--- src/rtl/mem_arbiter_pkg.sv ---
// Shared definitions for the unified-memory arbiter: FSM encodings, block size and owner IDs.
package mem_arbiter_pkg;

  localparam int ARB_WORDS_PER_BLOCK = 8;

  typedef enum logic [1:0] {
    ARB_IDLE    = 2'd0,
    ARB_I_FILL  = 2'd1,
    ARB_D_FILL  = 2'd2,
    ARB_D_WRITE = 2'd3
  } arb_state_e;

  typedef enum logic {
    OWN_I = 1'b0,
    OWN_D = 1'b1
  } owner_e;

endpackage

--- src/rtl/mem_arbiter_word_counter.sv ---
// Fill word counter: counts returned words and wraps to zero on the terminal word.
module arb_word_counter #(
  parameter int CNT_W = 3,
  parameter logic [CNT_W-1:0] TC_VAL = '1
) (
  input  logic clk,
  input  logic rst,
  input  logic clr,
  input  logic en,
  output logic tc
);

  logic [CNT_W-1:0] cnt;

  assign tc = (cnt == TC_VAL);

  always_ff @(posedge clk or negedge rst) begin
    if (!rst) begin
      cnt <= '0;
    end else if (clr) begin
      cnt <= '0;
    end else if (en) begin
      cnt <= tc ? '0 : cnt + CNT_W'(1);
    end
  end

endmodule

--- src/rtl/mem_arbiter.sv ---
// Arbitrates the unified memory between I-cache fills and D-cache fills/write-throughs.
// Optional build macro ARB_ROUND_ROBIN_EN alternates fill ties between I and D.
module mem_arbiter
  import mem_arbiter_pkg::*;
#(
  parameter int ADDR_W          = 16,
  parameter int DATA_W          = 16,
  parameter int WORDS_PER_BLOCK = ARB_WORDS_PER_BLOCK,
  parameter int CNT_W           = $clog2(WORDS_PER_BLOCK)
) (
  input  logic              clk,
  input  logic              rst,
  input  logic              i_rd_req,
  input  logic [ADDR_W-1:0] i_addr,
  output logic              i_grant,
  output logic              i_wait,
  output logic              i_valid,
  input  logic              d_rd_req,
  input  logic              d_wr_req,
  input  logic [ADDR_W-1:0] d_addr,
  input  logic [DATA_W-1:0] d_wdata,
  output logic              d_grant,
  output logic              d_wait,
  output logic              d_valid,
  output logic [DATA_W-1:0] rdata,
  output logic              mem_en,
  output logic              mem_wr,
  output logic [ADDR_W-1:0] mem_addr,
  output logic [DATA_W-1:0] mem_wdata,
  input  logic              mem_valid,
  input  logic [DATA_W-1:0] mem_rdata,
  output logic              err_stray
);

  localparam logic [CNT_W-1:0] LAST_WORD = CNT_W'(WORDS_PER_BLOCK - 1);

  arb_state_e state, next_state;
  logic       in_fill;
  logic       last_word;

  assign in_fill = (state == ARB_I_FILL) || (state == ARB_D_FILL);

  arb_word_counter #(
    .CNT_W  (CNT_W),
    .TC_VAL (LAST_WORD)
  ) u_word_counter (
    .clk (clk),
    .rst (rst),
    .clr (state == ARB_IDLE),
    .en  (in_fill && mem_valid),
    .tc  (last_word)
  );

`ifdef ARB_ROUND_ROBIN_EN
  owner_e last_win;

  always_ff @(posedge clk or negedge rst) begin
    if (!rst) begin
      last_win <= OWN_I;
    end else if (state == ARB_IDLE && next_state == ARB_I_FILL) begin
      last_win <= OWN_I;
    end else if (state == ARB_IDLE && next_state == ARB_D_FILL) begin
      last_win <= OWN_D;
    end
  end
`endif

  always_ff @(posedge clk or negedge rst) begin
    if (!rst) begin
      state <= ARB_IDLE;
    end else begin
      state <= next_state;
    end
  end

  // Every grant returns to IDLE, which forces the one-cycle bubble between owners.
  always_comb begin
    next_state = state;
    unique case (state)
      ARB_IDLE: begin
        if (d_wr_req) begin
          next_state = ARB_D_WRITE;
        end else if (d_rd_req && i_rd_req) begin
`ifdef ARB_ROUND_ROBIN_EN
          next_state = (last_win == OWN_D) ? ARB_I_FILL : ARB_D_FILL;
`else
          next_state = ARB_D_FILL;
`endif
        end else if (d_rd_req) begin
          next_state = ARB_D_FILL;
        end else if (i_rd_req) begin
          next_state = ARB_I_FILL;
        end
      end
      ARB_I_FILL, ARB_D_FILL: begin
        if (mem_valid && last_word) next_state = ARB_IDLE;
      end
      ARB_D_WRITE: next_state = ARB_IDLE;
      default:     next_state = ARB_IDLE;
    endcase
  end

  always_comb begin
    i_grant   = 1'b0;
    d_grant   = 1'b0;
    i_valid   = 1'b0;
    d_valid   = 1'b0;
    mem_en    = 1'b0;
    mem_wr    = 1'b0;
    mem_addr  = '0;
    mem_wdata = '0;
    unique case (state)
      ARB_I_FILL: begin
        i_grant  = 1'b1;
        i_valid  = mem_valid;
        mem_en   = 1'b1;
        mem_addr = i_addr;
      end
      ARB_D_FILL: begin
        d_grant  = 1'b1;
        d_valid  = mem_valid;
        mem_en   = 1'b1;
        mem_addr = d_addr;
      end
      ARB_D_WRITE: begin
        d_grant   = 1'b1;
        mem_en    = 1'b1;
        mem_wr    = 1'b1;
        mem_addr  = d_addr;
        mem_wdata = d_wdata;
      end
      default: ;
    endcase
  end

  // Waits are gated by reset so the stall input sees 0 while the arbiter is held in reset.
  assign i_wait = rst && i_rd_req && !i_grant;
  assign d_wait = rst && (d_rd_req || d_wr_req) && !d_grant;
  assign rdata  = mem_rdata;

  always_ff @(posedge clk or negedge rst) begin
    if (!rst) begin
      err_stray <= 1'b0;
    end else if (mem_valid && !in_fill) begin
      err_stray <= 1'b1;
    end
  end

endmodule

--- config.mk ---
export PLATFORM = asap7
export DESIGN_NAME = mem_arbiter
export DESIGN_NICKNAME = d
export VERILOG_FILES = /design/src/rtl/mem_arbiter_pkg.sv /design/src/rtl/mem_arbiter_word_counter.sv /design/src/rtl/mem_arbiter.sv
export SDC_FILE = /design/constraint.sdc
export NUM_CORES = 1
export LEC_CHECK = 0
export ABC_CLOCK_PERIOD_IN_PS = 420
export BUFFER_PORTS_ARGS = -buffer_cell BUFx2_ASAP7_75t_R
export CORE_MARGIN = 1
export CORE_UTILIZATION = 32
export CORNER = WC
export CTS_CLUSTER_DIAMETER = 10
export DETAILED_ROUTE_END_ITERATION = 10
export PLACE_DENSITY = 0.86
export REMOVE_ABC_BUFFERS = 1
export SKIP_LAST_GASP = 1
export SLEW_MARGIN = 15
export SYNTH_ARGS = -nofsm -noshare
export SYNTH_HDL_FRONTEND = slang
export SYNTH_SLANG_ARGS = --single-unit
--- constraint.sdc ---
# times in ps, capacitances in fF
create_clock -name clk -period 420 [get_ports clk]
set_input_delay 21 -clock clk [delete_from_list [all_inputs] [get_ports clk]]
set_output_delay 21 -clock clk [all_outputs]
set_load 5 [all_outputs]
--- asap7_excerpts/config.mk ---
# Excerpt of asap7/config.mk
# A value set with ?= is a default, which the design's own settings replace.
export DONT_USE_CELLS          = *x1p*_ASAP7* *xp*_ASAP7*
export DONT_USE_CELLS          += SDF* ICG*
export IO_PLACER_H             ?= M4
export IO_PLACER_V             ?= M5
export MIN_ROUTING_LAYER       ?= M2
export MIN_CLK_ROUTING_LAYER   ?= M4
export MAX_ROUTING_LAYER       ?= M7
--- asap7_excerpts/tech.lef ---
# Excerpt of asap7/lef/asap7_tech_1x_201209.lef
LAYER M1
  TYPE ROUTING ;
  DIRECTION VERTICAL ;
  PITCH 0.036 ;
  WIDTH 0.018 ;
END M1
LAYER M2
  TYPE ROUTING ;
  DIRECTION HORIZONTAL ;
  WIDTH 0.018 ;
  PITCH 0.045 0.036 ;
END M2
LAYER M3
  TYPE ROUTING ;
  DIRECTION VERTICAL ;
  PITCH 0.036 ;
  WIDTH 0.018 ;
END M3
LAYER M4
  TYPE ROUTING ;
  DIRECTION HORIZONTAL ;
  PITCH 0.048 ;
  WIDTH 0.024 ;
END M4
LAYER M5
  TYPE ROUTING ;
  DIRECTION VERTICAL ;
  PITCH 0.048 ;
  WIDTH 0.024 ;
END M5
LAYER M6
  TYPE ROUTING ;
  DIRECTION HORIZONTAL ;
  PITCH 0.064 ;
  WIDTH 0.032 ;
END M6
LAYER M7
  TYPE ROUTING ;
  DIRECTION VERTICAL ;
  PITCH 0.064 ;
  WIDTH 0.032 ;
  TYPE ROUTING ;
  DIRECTION VERTICAL ;
END M7
# Excerpt of asap7/lef/asap7sc7p5t_28_R_1x_220121a.lef
SITE asap7sc7p5t
  CLASS CORE ;
  SIZE 0.054 BY 0.270 ;
END asap7sc7p5t
--- asap7_excerpts/setRC.tcl ---
# Excerpt of asap7/setRC.tcl
# Resistance in kohm and capacitance in fF, per um of wire. Final timing uses extracted values instead.
set_layer_rc -layer M2 -resistance 4.62311E-02 -capacitance 1.84542E-01
set_layer_rc -layer M3 -resistance 3.63251E-02 -capacitance 1.53955E-01
set_layer_rc -layer M4 -resistance 2.03083E-02 -capacitance 1.89434E-01
set_layer_rc -layer M5 -resistance 1.93005E-02 -capacitance 1.71593E-01
set_layer_rc -layer M6 -resistance 1.18619E-02 -capacitance 1.76146E-01
set_layer_rc -layer M7 -resistance 1.25311E-02 -capacitance 1.47030E-01
set_wire_rc -signal -resistance 3.23151E-02 -capacitance 1.73323E-01
set_wire_rc -clock -resistance 5.13971E-02 -capacitance 1.44549E-01
--- asap7_excerpts/cells.lib ---
/* An excerpt, not the whole library; the values are those that the flow read. Cells: for some kinds
   of gate, the type with the most total area after synthesis (run 1). Some cells of the worst setup
   path after layout (run 1) are included. Some of that path's arcs have their delay table, with
   only the index points near the path's slews and loads. Units and nominal conditions, the same in
   each file, are given once. Everything else is left out. */
/* asap7/lib/NLDM/asap7sc7p5t_AO_RVT_SS_nldm_211120.lib.gz */
library (asap7sc7p5t_AO_RVT_SS_nldm_211120) {
  delay_model : table_lookup;
  capacitive_load_unit (1,ff);
  leakage_power_unit : "1pW";
  time_unit : "1ps";
  voltage_unit : "1V";
  input_threshold_pct_fall : 50;
  input_threshold_pct_rise : 50;
  nom_temperature : 100;
  nom_voltage : 0.63;
  output_threshold_pct_fall : 50;
  output_threshold_pct_rise : 50;
  slew_lower_threshold_pct_fall : 10;
  slew_lower_threshold_pct_rise : 10;
  slew_upper_threshold_pct_fall : 90;
  slew_upper_threshold_pct_rise : 90;
  operating_conditions (PVT_0P63V_100C) {
    process : 1;
    temperature : 100;
    voltage : 0.63;
  }
  cell (AO22x1_ASAP7_75t_R) {
    area : 0.13122;
    leakage_power () {
      value : 1510.12;
    }
    pin (Y) {
      direction : output;
      function : "(A1 * A2) + (B1 * B2)";
    }
    pin (A1) {
      direction : input;
      capacitance : 0.347415;
    }
    pin (A2) {
      direction : input;
      capacitance : 0.380679;
    }
    pin (B1) {
      direction : input;
      capacitance : 0.36981;
    }
    pin (B2) {
      direction : input;
      capacitance : 0.395381;
    }
  }
}
/* asap7/lib/NLDM/asap7sc7p5t_INVBUF_RVT_SS_nldm_220122.lib.gz */
library (asap7sc7p5t_INVBUF_RVT_SS_nldm_211120) {
  lu_table_template (delay_template_7x7_x1) {
    variable_1 : input_net_transition;
    variable_2 : total_output_net_capacitance;
  }
  cell (BUFx2_ASAP7_75t_R) {
    area : 0.0729;
    leakage_power () {
      value : 1885.9;
    }
    pin (Y) {
      direction : output;
      function : "A";
      timing () {
        related_pin : "A";
        timing_sense : positive_unate;
        timing_type : combinational;
        cell_rise (delay_template_7x7_x1) {
          index_1 ("20, 40");
          index_2 ("1.44, 2.88, 5.76");
          values ( \
            "29.897, 35.1704, 44.8399", \
            "36.702, 41.9959, 51.6744" \
          );
        }
      }
    }
    pin (A) {
      direction : input;
      capacitance : 0.5065;
    }
  }
  cell (INVx1_ASAP7_75t_R) {
    area : 0.04374;
    pin (Y) {
      direction : output;
      function : "!A";
      timing () {
        related_pin : "A";
        timing_sense : negative_unate;
        timing_type : combinational;
        cell_rise (delay_template_7x7_x1) {
          index_1 ("40, 80");
          index_2 ("5.76, 11.52");
          values ( \
            "55.3468, 92.0173", \
            "70.5385, 107.323" \
          );
        }
      }
    }
    pin (A) {
      direction : input;
      capacitance : 0.578766;
    }
  }
}
/* asap7/lib/NLDM/asap7sc7p5t_OA_RVT_SS_nldm_211120.lib.gz */
library (asap7sc7p5t_OA_RVT_SS_nldm_211120) {
  lu_table_template (delay_template_7x7_x1) {
    variable_1 : input_net_transition;
    variable_2 : total_output_net_capacitance;
  }
  cell (OA211x2_ASAP7_75t_R) {
    area : 0.11664;
    pin (Y) {
      direction : output;
      function : "(A1 * B * C) + (A2 * B * C)";
      timing () {
        related_pin : "A1";
        timing_sense : positive_unate;
        timing_type : combinational;
        cell_rise (delay_template_7x7_x1) {
          index_1 ("80, 160, 320");
          index_2 ("1.44, 2.88");
          values ( \
            "59.4174, 65.9883", \
            "74.2894, 81.0469", \
            "94.1479, 101.523" \
          );
        }
      }
    }
    pin (A1) {
      direction : input;
      capacitance : 0.452518;
    }
    pin (A2) {
      direction : input;
      capacitance : 0.481403;
    }
    pin (B) {
      direction : input;
      capacitance : 0.364942;
    }
    pin (C) {
      direction : input;
      capacitance : 0.375156;
    }
  }
}
/* asap7/lib/NLDM/asap7sc7p5t_SEQ_RVT_SS_nldm_220123.lib */
library (asap7sc7p5t_SEQ_RVT_SS_nldm_220123) {
  lu_table_template (delay_template_7x7) {
    variable_1 : input_net_transition;
    variable_2 : total_output_net_capacitance;
  }
  cell (DFFASRHQNx1_ASAP7_75t_R) {
    area : 0.37908;
    leakage_power () {
      value : 4004.39;
    }
    pin (QN) {
      direction : output;
      function : "IQN";
      timing () {
        related_pin : "CLK";
        timing_sense : non_unate;
        timing_type : rising_edge;
        cell_fall (delay_template_7x7) {
          index_1 ("10, 20");
          index_2 ("2.88, 5.76");
          values ( \
            "105.75, 126.286", \
            "109.433, 129.978" \
          );
        }
      }
    }
    pin (CLK) {
      direction : input;
      capacitance : 0.433982;
    }
    pin (D) {
      direction : input;
      capacitance : 0.527811;
    }
    pin (RESETN) {
      direction : input;
      capacitance : 0.704025;
    }
    pin (SETN) {
      direction : input;
      capacitance : 1.02641;
    }
    ff (IQN,IQNN) {
      clear : "!SETN";
      clocked_on : "CLK";
      next_state : "!D";
      preset : "!RESETN";
    }
  }
}
# --- Cells and area after synthesis (run 1), for the excerpt's cell types ---
synth_cell_usage:
  columns: ["lib_cell", "count", "total_area_um2"]
  rows:
  - ["DFFASRHQNx1", 6, 2.274]
  - ["AO22x1", 16, 2.100]
  - ["BUFx2", 22, 1.604]
  - ["OA211x2", 5, 0.583]
  - ["INVx1", 4, 0.175]
  - ["types not in the excerpt (15)", 45, 4.447]
  - ["all cells", 98, 11.183]

# --- Cell delays on the worst setup path of the routed design (run 1) ---
# Loads are pin plus wire capacitance. Wire resistance can move a delay away from a plain table lookup.
layout_launch:
  path_kind: "register to output"
  launch_clock_arrival_ps: 52.4
layout_path_arcs:
  columns: ["lib_cell", "arc", "edges", "wire_delay_in_ps", "input_slew_ps", "fanout", "load_fF", "arc_delay_ps"]
  rows:
  - ["DFFASRHQNx1", "CLK to QN", "rise to fall", 0.0, 19.9, 3, 3.10, 110.8]
  - ["INVx1", "A to Y", "fall to rise", 0.2, 62.8, 22, 11.08, 96.6]
  - ["OA211x2", "A1 to Y", "rise to rise", 3.1, 172.2, 1, 0.88, 73.1]
  - ["BUFx2", "A to Y", "rise to rise", 0.1, 23.5, 1, 5.22, 44.0]
layout_capture:
  arrival_time_ps: 380.9
  t_required_ps: 399.0
  path_slack_ps: 18.1

==> summary.md, run 1 <==
| Metric | Value |
|---|---|
| Status | `completed` |
| Logic pwr share | `0.752` |
| Layout cell share with drive strength beyond 1 | `0.732` |
| Net switching power | `77.0 uW` |
| Crit. Startpoint | `state[1]` |
| YS warnings | `1` |
| Slew margin rel. | `0.462` |
| Critical path data required time | `399 ps` |
| Ranking of synthesized cells by area | `DFFASRHQNx1 (20%), AO22x1 (19%), BUFx2 (14%), AND2x2 (13%), BUFx6f (6.5%)` |
| Reg2reg start | `state[1]` |
| Largest net degree at the start of global routing | `23` |
| MaxCap Viol Count | `0` |
| Period utilisation layout | `0.957` |
| Crit path DAT | `381 ps` |
| Vias in the first global route | `1274` |
| GRT overflow | `0` |
| Diode count | `0` |
| First-pass GRT wire length | `585 um` |
| # DRC | `0` |
| Vias per inst | `5.79` |
| Nets | `251` |
| Final setup TNS | `0 ps` |
| HP Start | `mem_valid` |
| # IOs | `127` |
| Critical R2R Capture | `u_word_counter.cnt[1]` |
| Least-Margin Pin Slew | `172 ps` |
| GRT Overall Usage | `0.0771` |
| Crit Path Class | `flop to output pin` |
| Initial DRC Count | `33` |
| Post-synthesis cell area | `11.2 um^2` |
| Post-synth top area share | `0.203` |
| Sequential power share | `0.179` |
| Pwr Density | `8470 mW/mm^2` |
| Clk Latency, worst-skew pair | `52 ps` |
| Commonest non-fill, non-tap cells in the layout | `BUFx2 (103), AO22x1 (16), AND2x2 (16)` |
| Hold WC Path Type | `input port to flop` |
| Final Hold Vio Count | `0` |
| Core Footprint | `33.1 um^2` |
| H-tree depth | `1` |
| Clk pwr share | `0.069` |
| Post-layout util | `0.538` |
| GPL Wtd Cong | `0.492` |
| Hold worst-path end | `err_stray` |
| CTS tree | `done` |
| Yosys reg bits | `6` |
| Area growth syn-to-layout | `59.2%` |
| Final-layout fill cell count | `197` |
| LEAKAGE | `224 nW` |
| I/O Buffers | `94` |
| Total CTS buffers | `3` |
| WL/cell | `1.86 um` |
| Effective utilization at floorplan | `0.338` |
| FF-to-FF path depth | `3` |
| DIE AREA | `62.6 um^2` |
| Placed Area | `17.3 um^2` |
| Syn_area_per_cell | `0.114 um^2` |
| Die width | `7.91 um` |
| Internal power | `73.6 uW` |
| Critical path peak fanout | `22` |
| Sw Share | `0.511` |
| Hold WS | `8.02 ps` |
| Most common cell after layout, fill and taps aside | `BUFx2` |
| DRT antenna net count | `0` |
| First-pass DRT Iterations | `2` |
| DP Wirelength | `356 um` |
| Drt total wl | `412 um` |
| CP Capture Type | `output pin` |
| Via count | `1280` |
| Clock Skews | `2.52 ps` |
| Die height | `7.91 um` |
| Fin area | `17.8 um^2` |
| Post-synth cell types | `20` |
| Tmin final | `402 ps` |
| PostCTS Resize Cnt | `0` |
| Clock Pin Slew Worst Setup and Hold Paths | `20 ps` |
| Final Slew Violations | `0` |
| Min-Delay Path Depth | `2` |
| Reg-to-reg slack, setup | `92 ps` |
| Num rows | `21` |
| Area leader, netlist | `DFFASRHQNx1` |
| Clock root buffer | `BUFx2` |
| Fmax | `2.49 GHz` |
| Setup-failing EPs final | `0` |
| RSZ-0062 raised after global routing | `no` |
| Seq/Total Area, Yosys | `0.203` |
| TritonCTS Sinks | `6` |
| Startpoint class of the critical path | `flop` |
| Peak VDD IR | `4360 uV` |
| Max Buffers Root-to-Sink | `2` |
| Cells after synthesis | `98` |
[worst max-delay path by stage]
stage	endpoint	cells after the start	slack (ps)
6_report	i_wait	3	18
5_1_grt	i_wait	3	3
4_1_cts	mem_addr[14]	4	3
3_5_place_dp	mem_addr[14]	4	65
3_3_place_gp	mem_addr[14]	4	71
2_1_floorplan	u_word_counter.cnt[2]	4	38
[logic make-up after synthesis]
family / Yosys count / share of synthesized area
and+or+nand+nor: 31 / 0.256
DFF: 6 / 0.203
AOI/OAI and AO/OA: 27 / 0.293
other: 1 / 0.00391
buffers and inverters: 32 / 0.229
xor gates and xnor gates: 1 / 0.0143
[power groups by stage]
stage               clock network (mW)  registers [mW]  logic [mW]
global placement                     0          0.0276       0.112
global route                    0.0111          0.0275       0.118
CTS                             0.0106          0.0277       0.113
finish                          0.0104          0.0270       0.113
floorplan                            0          0.0286      0.0761
detailed placement                   0          0.0279       0.112
[stage by stage]
step           power, mW  worst slack (ps)  instances
6_report           0.151              18.1        221
3_3_place_gp       0.139              71.5        214
4_1_cts            0.151              3.37        219
5_1_grt            0.157              2.79        221
2_1_floorplan      0.105              38.5         76
3_5_place_dp       0.140              64.8        214
[worst max-delay path, cell delays in order, from the launching register on]
cell and delay, ps:
DFFASRHQNx1 111, INVx1 97, OA211x2 73, BUFx2 44
[final cells by class]
cell class	count	area [um^2]	share of cell area
Timing Repair Buffer	100	7.29	0.409
Multi-Input combinational cell	59	6.30	0.354
Sequential cell	6	2.27	0.128
Tap cell	42	1.22	0.0688
Tie cell	6	0.262	0.0147
Inverter	5	0.233	0.0131
Clock buffer	3	0.219	0.0123
[sequential cells by signal (all words and copies together) (netlist names)]
signal,cells
err_stray,1
u_word_counter.cnt,3
state,2
[per-layer routing]
metal | GRT usage | wire (um)
M2 | 0.132 | 105
M3 | 0.112 | 134
M4 | 0.0572 | 52
M7 | 0 | 0
M6 | 0.0425 | 21
M5 | 0.0664 | 98
[cell usage after synthesis]
cell type,n
XNOR2x2,1
TIEHIx1,1
AND2x2,16
OR3x2,1
NOR2x2,1
OA211x2,5
AND3x2,1
INVx2,1
OAI21x1,2
AND2x4,1
DFFASRHQNx1,6
INVx1,4
OA21x2,1
AO22x1,16
AO21x1,3
AND3x1,3
BUFx2,22
OR3x1,6
BUFx6f,5
NAND2x1,2
[what timing repair did]
action	CTS	global route
endpoints found under the setup margin	0	16
hold buffers	2	0
hold endpoints to repair	6	0
setup buffers	0	2
Power figures use the tool's default switching activity.
==> inputs of run 2 (changes only) <==
Settings changed: ABC_AREA from default to 1, CORE_UTILIZATION 32 to 33, PLACE_DENSITY 0.86 to 0.87.
==> run 2 against run 1 <==
  * Register-to-register slack worse by 16 ps
  * Synthesized area up 5.3%
  * Clock power about the same
  * Power up 43%
  * Largest power group unchanged
  * Via count up 1.6%
  * Synthesized cell count up 4.1%
  * Sequential power about the same
  * Global-route usage down 0.37 points
  * Worst hold slack better by 8.3 ps
  * First-iteration DRC count down 100%
  * Clock skew up 0.88 ps
  * Clock-buffer cell count unchanged
==> summary.md, run 2 <==
| Metric | Value |
|---|---|
| Net switching power | `122 uW` |
| MaxCap Viol Count | `0` |
| CP Capture Type | `output pin` |
| H-tree depth | `1` |
| Post-synth top area share | `0.193` |
| Clk pwr share | `0.048` |
| Synth top cells by count | `BUFx2 (19), AND2x2 (17), AO22x2 (9)` |
| First-pass GRT wire length | `566 um` |
| Area leader, netlist | `DFFASRHQNx1` |
| Total CTS buffers | `3` |
| Hold WC Path Type | `input port to asynchronous set/reset pin` |
| Clock root buffer | `BUFx2` |
| Area growth syn-to-layout | `58.9%` |
| Critical path data required time | `399 ps` |
| Pwr Total | `216 uW` |
| Most flop-heavy register | `u_word_counter.cnt` |
| Vias per inst | `5.68` |
| GRT overflow | `0` |
| DRT antenna net count | `0` |
| Max reg flops | `3` |
| Post-synthesis cell area | `11.8 um^2` |
| Final Slew Violations | `0` |
| Internal power | `94.0 uW` |
| I/O Buffers | `94` |
| PostCTS Resize Cnt | `0` |
| Sequential power share | `0.125` |
| Core Footprint | `33.7 um^2` |
| Initial DRC Count | `0` |
| Num rows | `21` |
| Ranking of synthesized cells by area | `DFFASRHQNx1 (19%), AND2x2 (13%), BUFx2 (12%), AO22x2 (11%), AO22x1 (7.8%)` |
| M2 Routed Length | `123 um` |
| Cells along the critical path | `NOR2x1, BUFx2, AND2x2, BUFx2` |
| LEAKAGE | `229 nW` |
| Commonest non-fill, non-tap cells in the layout | `BUFx2 (102), AND2x2 (17), AO22x2 (9)` |
| CTS tree | `done` |
| Slew margin rel. | `0.644` |
| Setup-failing EPs final | `0` |
| # DRC | `0` |
| Peak VDD IR | `1950 uV` |
| Prevailing post-synth register cell | `DFFASRHQNx1` |
| First-pass DRT Iterations | `1` |
| Largest net degree at the start of global routing | `22` |
| Critical path peak fanout | `21` |
| Die width | `7.97 um` |
| RSZ-0062 raised after global routing | `no` |
| Worst path max stage delay | `134 ps` |
| YS warnings | `1` |
| GRT Overall Usage | `0.0735` |
| Drt total wl | `404 um` |
| Effective utilization at floorplan | `0.350` |
| Tmin final | `403 ps` |
| Cell with the most instances after synthesis | `BUFx2` |
| Clock Skews | `3.40 ps` |
| # IOs | `127` |
| GPL Wtd Cong | `0.549` |
| Yosys reg bits | `6` |
| Crit path DAT | `383 ps` |
| Most common cell after layout, fill and taps aside | `BUFx2` |
| DP Wirelength | `345 um` |
| Sw Share | `0.564` |
| Via count | `1300` |
| Logic pwr share | `0.827` |
| Syn_area_per_cell | `0.116 um^2` |
| Cells after synthesis | `102` |
| Clk Latency, worst-skew pair | `53 ps` |
| Layout cell share with drive strength beyond 1 | `0.727` |
| Pwr Density | `11500 mW/mm^2` |
| Async set-reset flop share out of synthesis | `1.00` |
| FF-to-FF path depth | `4` |
| WL/cell | `1.76 um` |
| TritonCTS Sinks | `6` |
| Die height | `7.97 um` |
| Critical-path top delay cell | `DFFASRHQNx1` |
| Routed wire length on M4 | `122 um` |
| Routed M3 length | `134 um` |
| Startpoint class of the critical path | `flop` |
| Final Hold Vio Count | `0` |
| Max Buffers Root-to-Sink | `2` |
| Least-Margin Pin Slew | `114 ps` |
| Diode count | `0` |
| Final setup TNS | `0 ps` |
| Fmax | `2.48 GHz` |
| Top Registers | `u_word_counter.cnt (3), state (2), err_stray (1)` |
| Post-layout util | `0.556` |
| Clock Pin Slew Worst Setup and Hold Paths | `21 ps` |
| DIE AREA | `63.6 um^2` |
| Seq/Total Area, Yosys | `0.193` |
| Vias in the first global route | `1227` |
| Nets | `259` |
| Status | `completed` |
| Period utilisation layout | `0.961` |
| Crit-path most repeated cell | `BUFx2` |
| Post-synth cell types | `23` |
| Crit Path Class | `flop to output pin` |
[run 2: cell count changes after synthesis, sizes merged, moves of 2 or more]
cell | before | now
OR3 | 7 | 0
NAND2 | 2 | 5
AOI21 | 0 | 3
NOR2 | 1 | 3
BUF | 27 | 23
INV | 5 | 10
AND3 | 4 | 1
NOR3 | 0 | 2
OA211 | 5 | 1
AO21 | 3 | 5
OAI21 | 2 | 7
[run 2: logic make-up (layout without fill, tap and decap cells)]
logic type	after synthesis	after routing	share of synthesized area
XOR/XNOR	1	1	0.0136
AO/OA/AOI/OAI	32	32	0.335
AND/OR/NAND/NOR	29	29	0.239
other	1	6	0.00371
buffers and inverters	33	113	0.215
flip-flops	6	6	0.193
[run 2: path summary, 6_finish.rpt]
check                                   endpoint  slack [ps]      start
max in group asynchronous  u_word_counter.cnt[2]         384        rst
min                                     state[1]          16        rst
max                                mem_wdata[13]          17   state[0]
min reg2reg                            err_stray          98  err_stray
max reg2reg                u_word_counter.cnt[0]          76   state[0]
min in group clk                        state[1]          24   d_wr_req
[run 2: per-stage QoR]
step / instance area, um^2 / std cells / setup slack (ps) / hold WS (ps)
finish: 18.7 / 229 / 16.5 / 16.4
global route: 18.7 / 229 / 5.69 / 16.9
CTS: 18.5 / 226 / 7.17 / 16.3
detailed placement: 18.1 / 221 / 66.3 / 23.7
global placement: 18.1 / 221 / 68.1 / 23.2
floorplan: 9.97 / 84 / 12.4 / -7.25
[run 2: power groups by stage]
stage / combinational (mW) / sequential [mW] / clock, mW
after CTS: 0.172 / 0.0300 / 0.0103
after global routing: 0.184 / 0.0273 / 0.0111
final: 0.179 / 0.0269 / 0.0104
after floorplan: 0.125 / 0.0294 / 0
after detailed placement: 0.172 / 0.0303 / 0
after global placement: 0.171 / 0.0301 / 0
[run 2: area by class of cell]
cell class              count  area [um^2]
clock buffers               3        0.219
fillers                   191         15.0
inverters                  10        0.510
multi-input cells          62         6.93
flip-flops and latches      6         2.27
well taps                  42         1.22
tie cells                   6        0.262
repair buffers            100         7.30
[run 2: critical path: cells and delay by family, from the launching register on]
family,cells,cell delay [ps]
buffers and inverters,2,117
flip-flops,1,134
AND/OR/NAND/NOR,2,75
[run 2: routing by layer]
layer / vias to the layer above / global-route usage / share of wire
M7: - / 0 / 0
M6: 2 / 0.0189 / 0.022
M5: 16 / 0.0129 / 0.035
M4: 39 / 0.101 / 0.30
M3: 131 / 0.118 / 0.33
M2: 622 / 0.127 / 0.30
M1: 490 / - / -
[run 2: timing repair]
action	4_1_cts	5_1_grt
endpoints found under the setup margin	0	33
setup buffers	0	3
hold buffers	2	0
endpoints found under the hold margin	6	0
==> inputs of run 3 (changes only) <==
Settings changed: ABC_CLOCK_PERIOD_IN_PS 420 to 485, CORE_UTILIZATION 33 to 36, PLACE_DENSITY 0.87 to 0.93, TNS_END_PERCENT from default to 10.
Clock period 420 ps to 485 ps, I/O delays scaled along.
==> run 3 against run 2 <==
  * Clock power is 15% lower
  * First-iteration DRC count is 3 higher
  * Critical path type unchanged
  * Worst setup slack better by 49 ps
  * Via count shrank 3.8%
  * Routed wire length down 3.0%
==> summary.md, run 3 (synthesis results as in run 2) <==
| Metric | Value |
|---|---|
| Critical path peak fanout | `21` |
| Hold WC Path Type | `input port to asynchronous set/reset pin` |
| CP Capture Type | `output pin` |
| Num rows | `20` |
| DRT antenna net count | `0` |
| # IOs | `127` |
| DIE AREA | `59.6 um^2` |
| Clock Skews | `3.20 ps` |
| Max reg flops | `3` |
| Critical-path top delay cell | `DFFASRHQNx1` |
| Worst path max stage delay | `136 ps` |
| Status | `completed` |
| Largest net degree at the start of global routing | `22` |
| First-pass DRT Iterations | `2` |
| Layout cell share with drive strength beyond 1 | `0.723` |
| Final Hold Vio Count | `0` |
| Period utilisation layout | `0.865` |
| Clock root buffer | `BUFx2` |
| Max Buffers Root-to-Sink | `2` |
| GPL Wtd Cong | `0.547` |
| Die width | `7.72 um` |
| Clock Pin Slew Worst Setup and Hold Paths | `20 ps` |
| Area growth syn-to-layout | `56.4%` |
| CTS tree | `done` |
| Startpoint class of the critical path | `flop` |
| I/O Buffers | `94` |
| Core Footprint | `30.6 um^2` |
| Crit Path Class | `flop to output pin` |
| Worst setup margin | `65.4 ps` |
| Least-Margin Pin Slew | `128 ps` |
| Final-layout fill cell count | `174` |
| Vias per inst | `5.58` |
| Final Slew Violations | `0` |
| Post-layout util | `0.602` |
| Multi-input logic area | `6.93 um^2` |
| Critical path data required time | `461 ps` |
| Diode count | `0` |
| WL/cell | `1.75 um` |
| Most common cell after layout, fill and taps aside | `BUFx2` |
| # DRC | `0` |
| RSZ-0062 raised after global routing | `no` |
| Via count | `1250` |
| Initial DRC Count | `3` |
| Final setup TNS | `0 ps` |
| First-pass GRT wire length | `579 um` |
| Effective utilization at floorplan | `0.385` |
| Crit-path most repeated cell | `BUFx2` |
| Tmin final | `420 ps` |
| H-tree depth | `1` |
| Fmax | `2.38 GHz` |
| GRT Overall Usage | `0.0770` |
| Top Registers | `u_word_counter.cnt (3), state (2), err_stray (1)` |
| GRT overflow | `0` |
| Setup-failing EPs final | `0` |
| Die height | `7.72 um` |
| Commonest non-fill, non-tap cells in the layout | `BUFx2 (100), AND2x2 (17), AO22x2 (9)` |
| Nets | `256` |
| Total CTS buffers | `3` |
| MaxCap Viol Count | `0` |
| Clk Latency, worst-skew pair | `53 ps` |
| LEAKAGE | `225 nW` |
| Crit path DAT | `395 ps` |
| Most flop-heavy register | `u_word_counter.cnt` |
| Pre-CTS WS | `129 ps` |
| TritonCTS Sinks | `6` |
| Peak VDD IR | `4680 uV` |
| Cells along the critical path | `NOR2x1, BUFx2, AND2x2, BUFx2` |
| Slew margin rel. | `0.600` |
| Vias in the first global route | `1250` |
| Reg area | `2.27 um^2` |
| Pwr Density | `9910 mW/mm^2` |
| Drt total wl | `392 um` |
| DP Wirelength | `342 um` |
[run 3: cell count changes in the layout (fill, tap and decap cells not counted)]
| cell | delta |
|---|---|
| BUFx3 | -1 |
| BUFx2 | -2 |
[run 3: critical path: cells and delay by family, from the launching register on]
kind	cells	cell delay, ps
DFF	1	136
and+or+nand+nor	2	90
buffers and inverters	2	112
[run 3: power by group]
| group | total [mW] | switching, mW | internal [mW] |
|---|---|---|---|
| Sequential | 0.0259 | 0.00877 | 0.0171 |
| Clock | 0.00888 | 0.00401 | 0.00487 |
| Combinational | 0.148 | 0.0910 | 0.0567 |
[run 3: cell type report]
cell class	count	share of cell area
clock buffer	3	0.0119
multi-input combinational	62	0.376
tie	6	0.0142
timing repair buffer	97	0.384
sequential	6	0.123
tap	40	0.0633
inverter	10	0.0277
[run 3: per-stage QoR]
stage	area, um^2	cells	power, mW	hold slack [ps]
after floorplan	9.97	84	0.133	-4.00
after global placement	18.1	219	0.173	26.5
after detailed placement	18.1	219	0.175	26.3
after CTS	18.4	224	0.184	18.3
after global routing	18.4	224	0.190	17.8
final	18.4	224	0.183	18.2
[run 3: final timing paths]
check,slack [ps],end,startpoint,cells after the start
max,65,mem_wdata[15],state[1],4
min,18,state[1],rst,3
max reg2reg,128,u_word_counter.cnt[1],state[1],4
min reg2reg,100,err_stray,err_stray,2
max in group asynchronous,448,u_word_counter.cnt[1],rst,3
min in group clk,27,state[1],d_wr_req,4
[run 3: what timing repair did]
item | CTS | global route
hold buffers | 2 | 0
gates resized for setup | 0 | 0
setup buffers | 0 | 0
hold endpoints to repair | 6 | 0
[run 3: routing by layer]
metal,global-route usage,up-vias,wire (um)
M1,-,484,-
M5,0.0172,14,15
M7,0,-,0
M4,0.0995,31,119
M3,0.114,138,120
M6,0.0195,0,9
M2,0.148,583,127
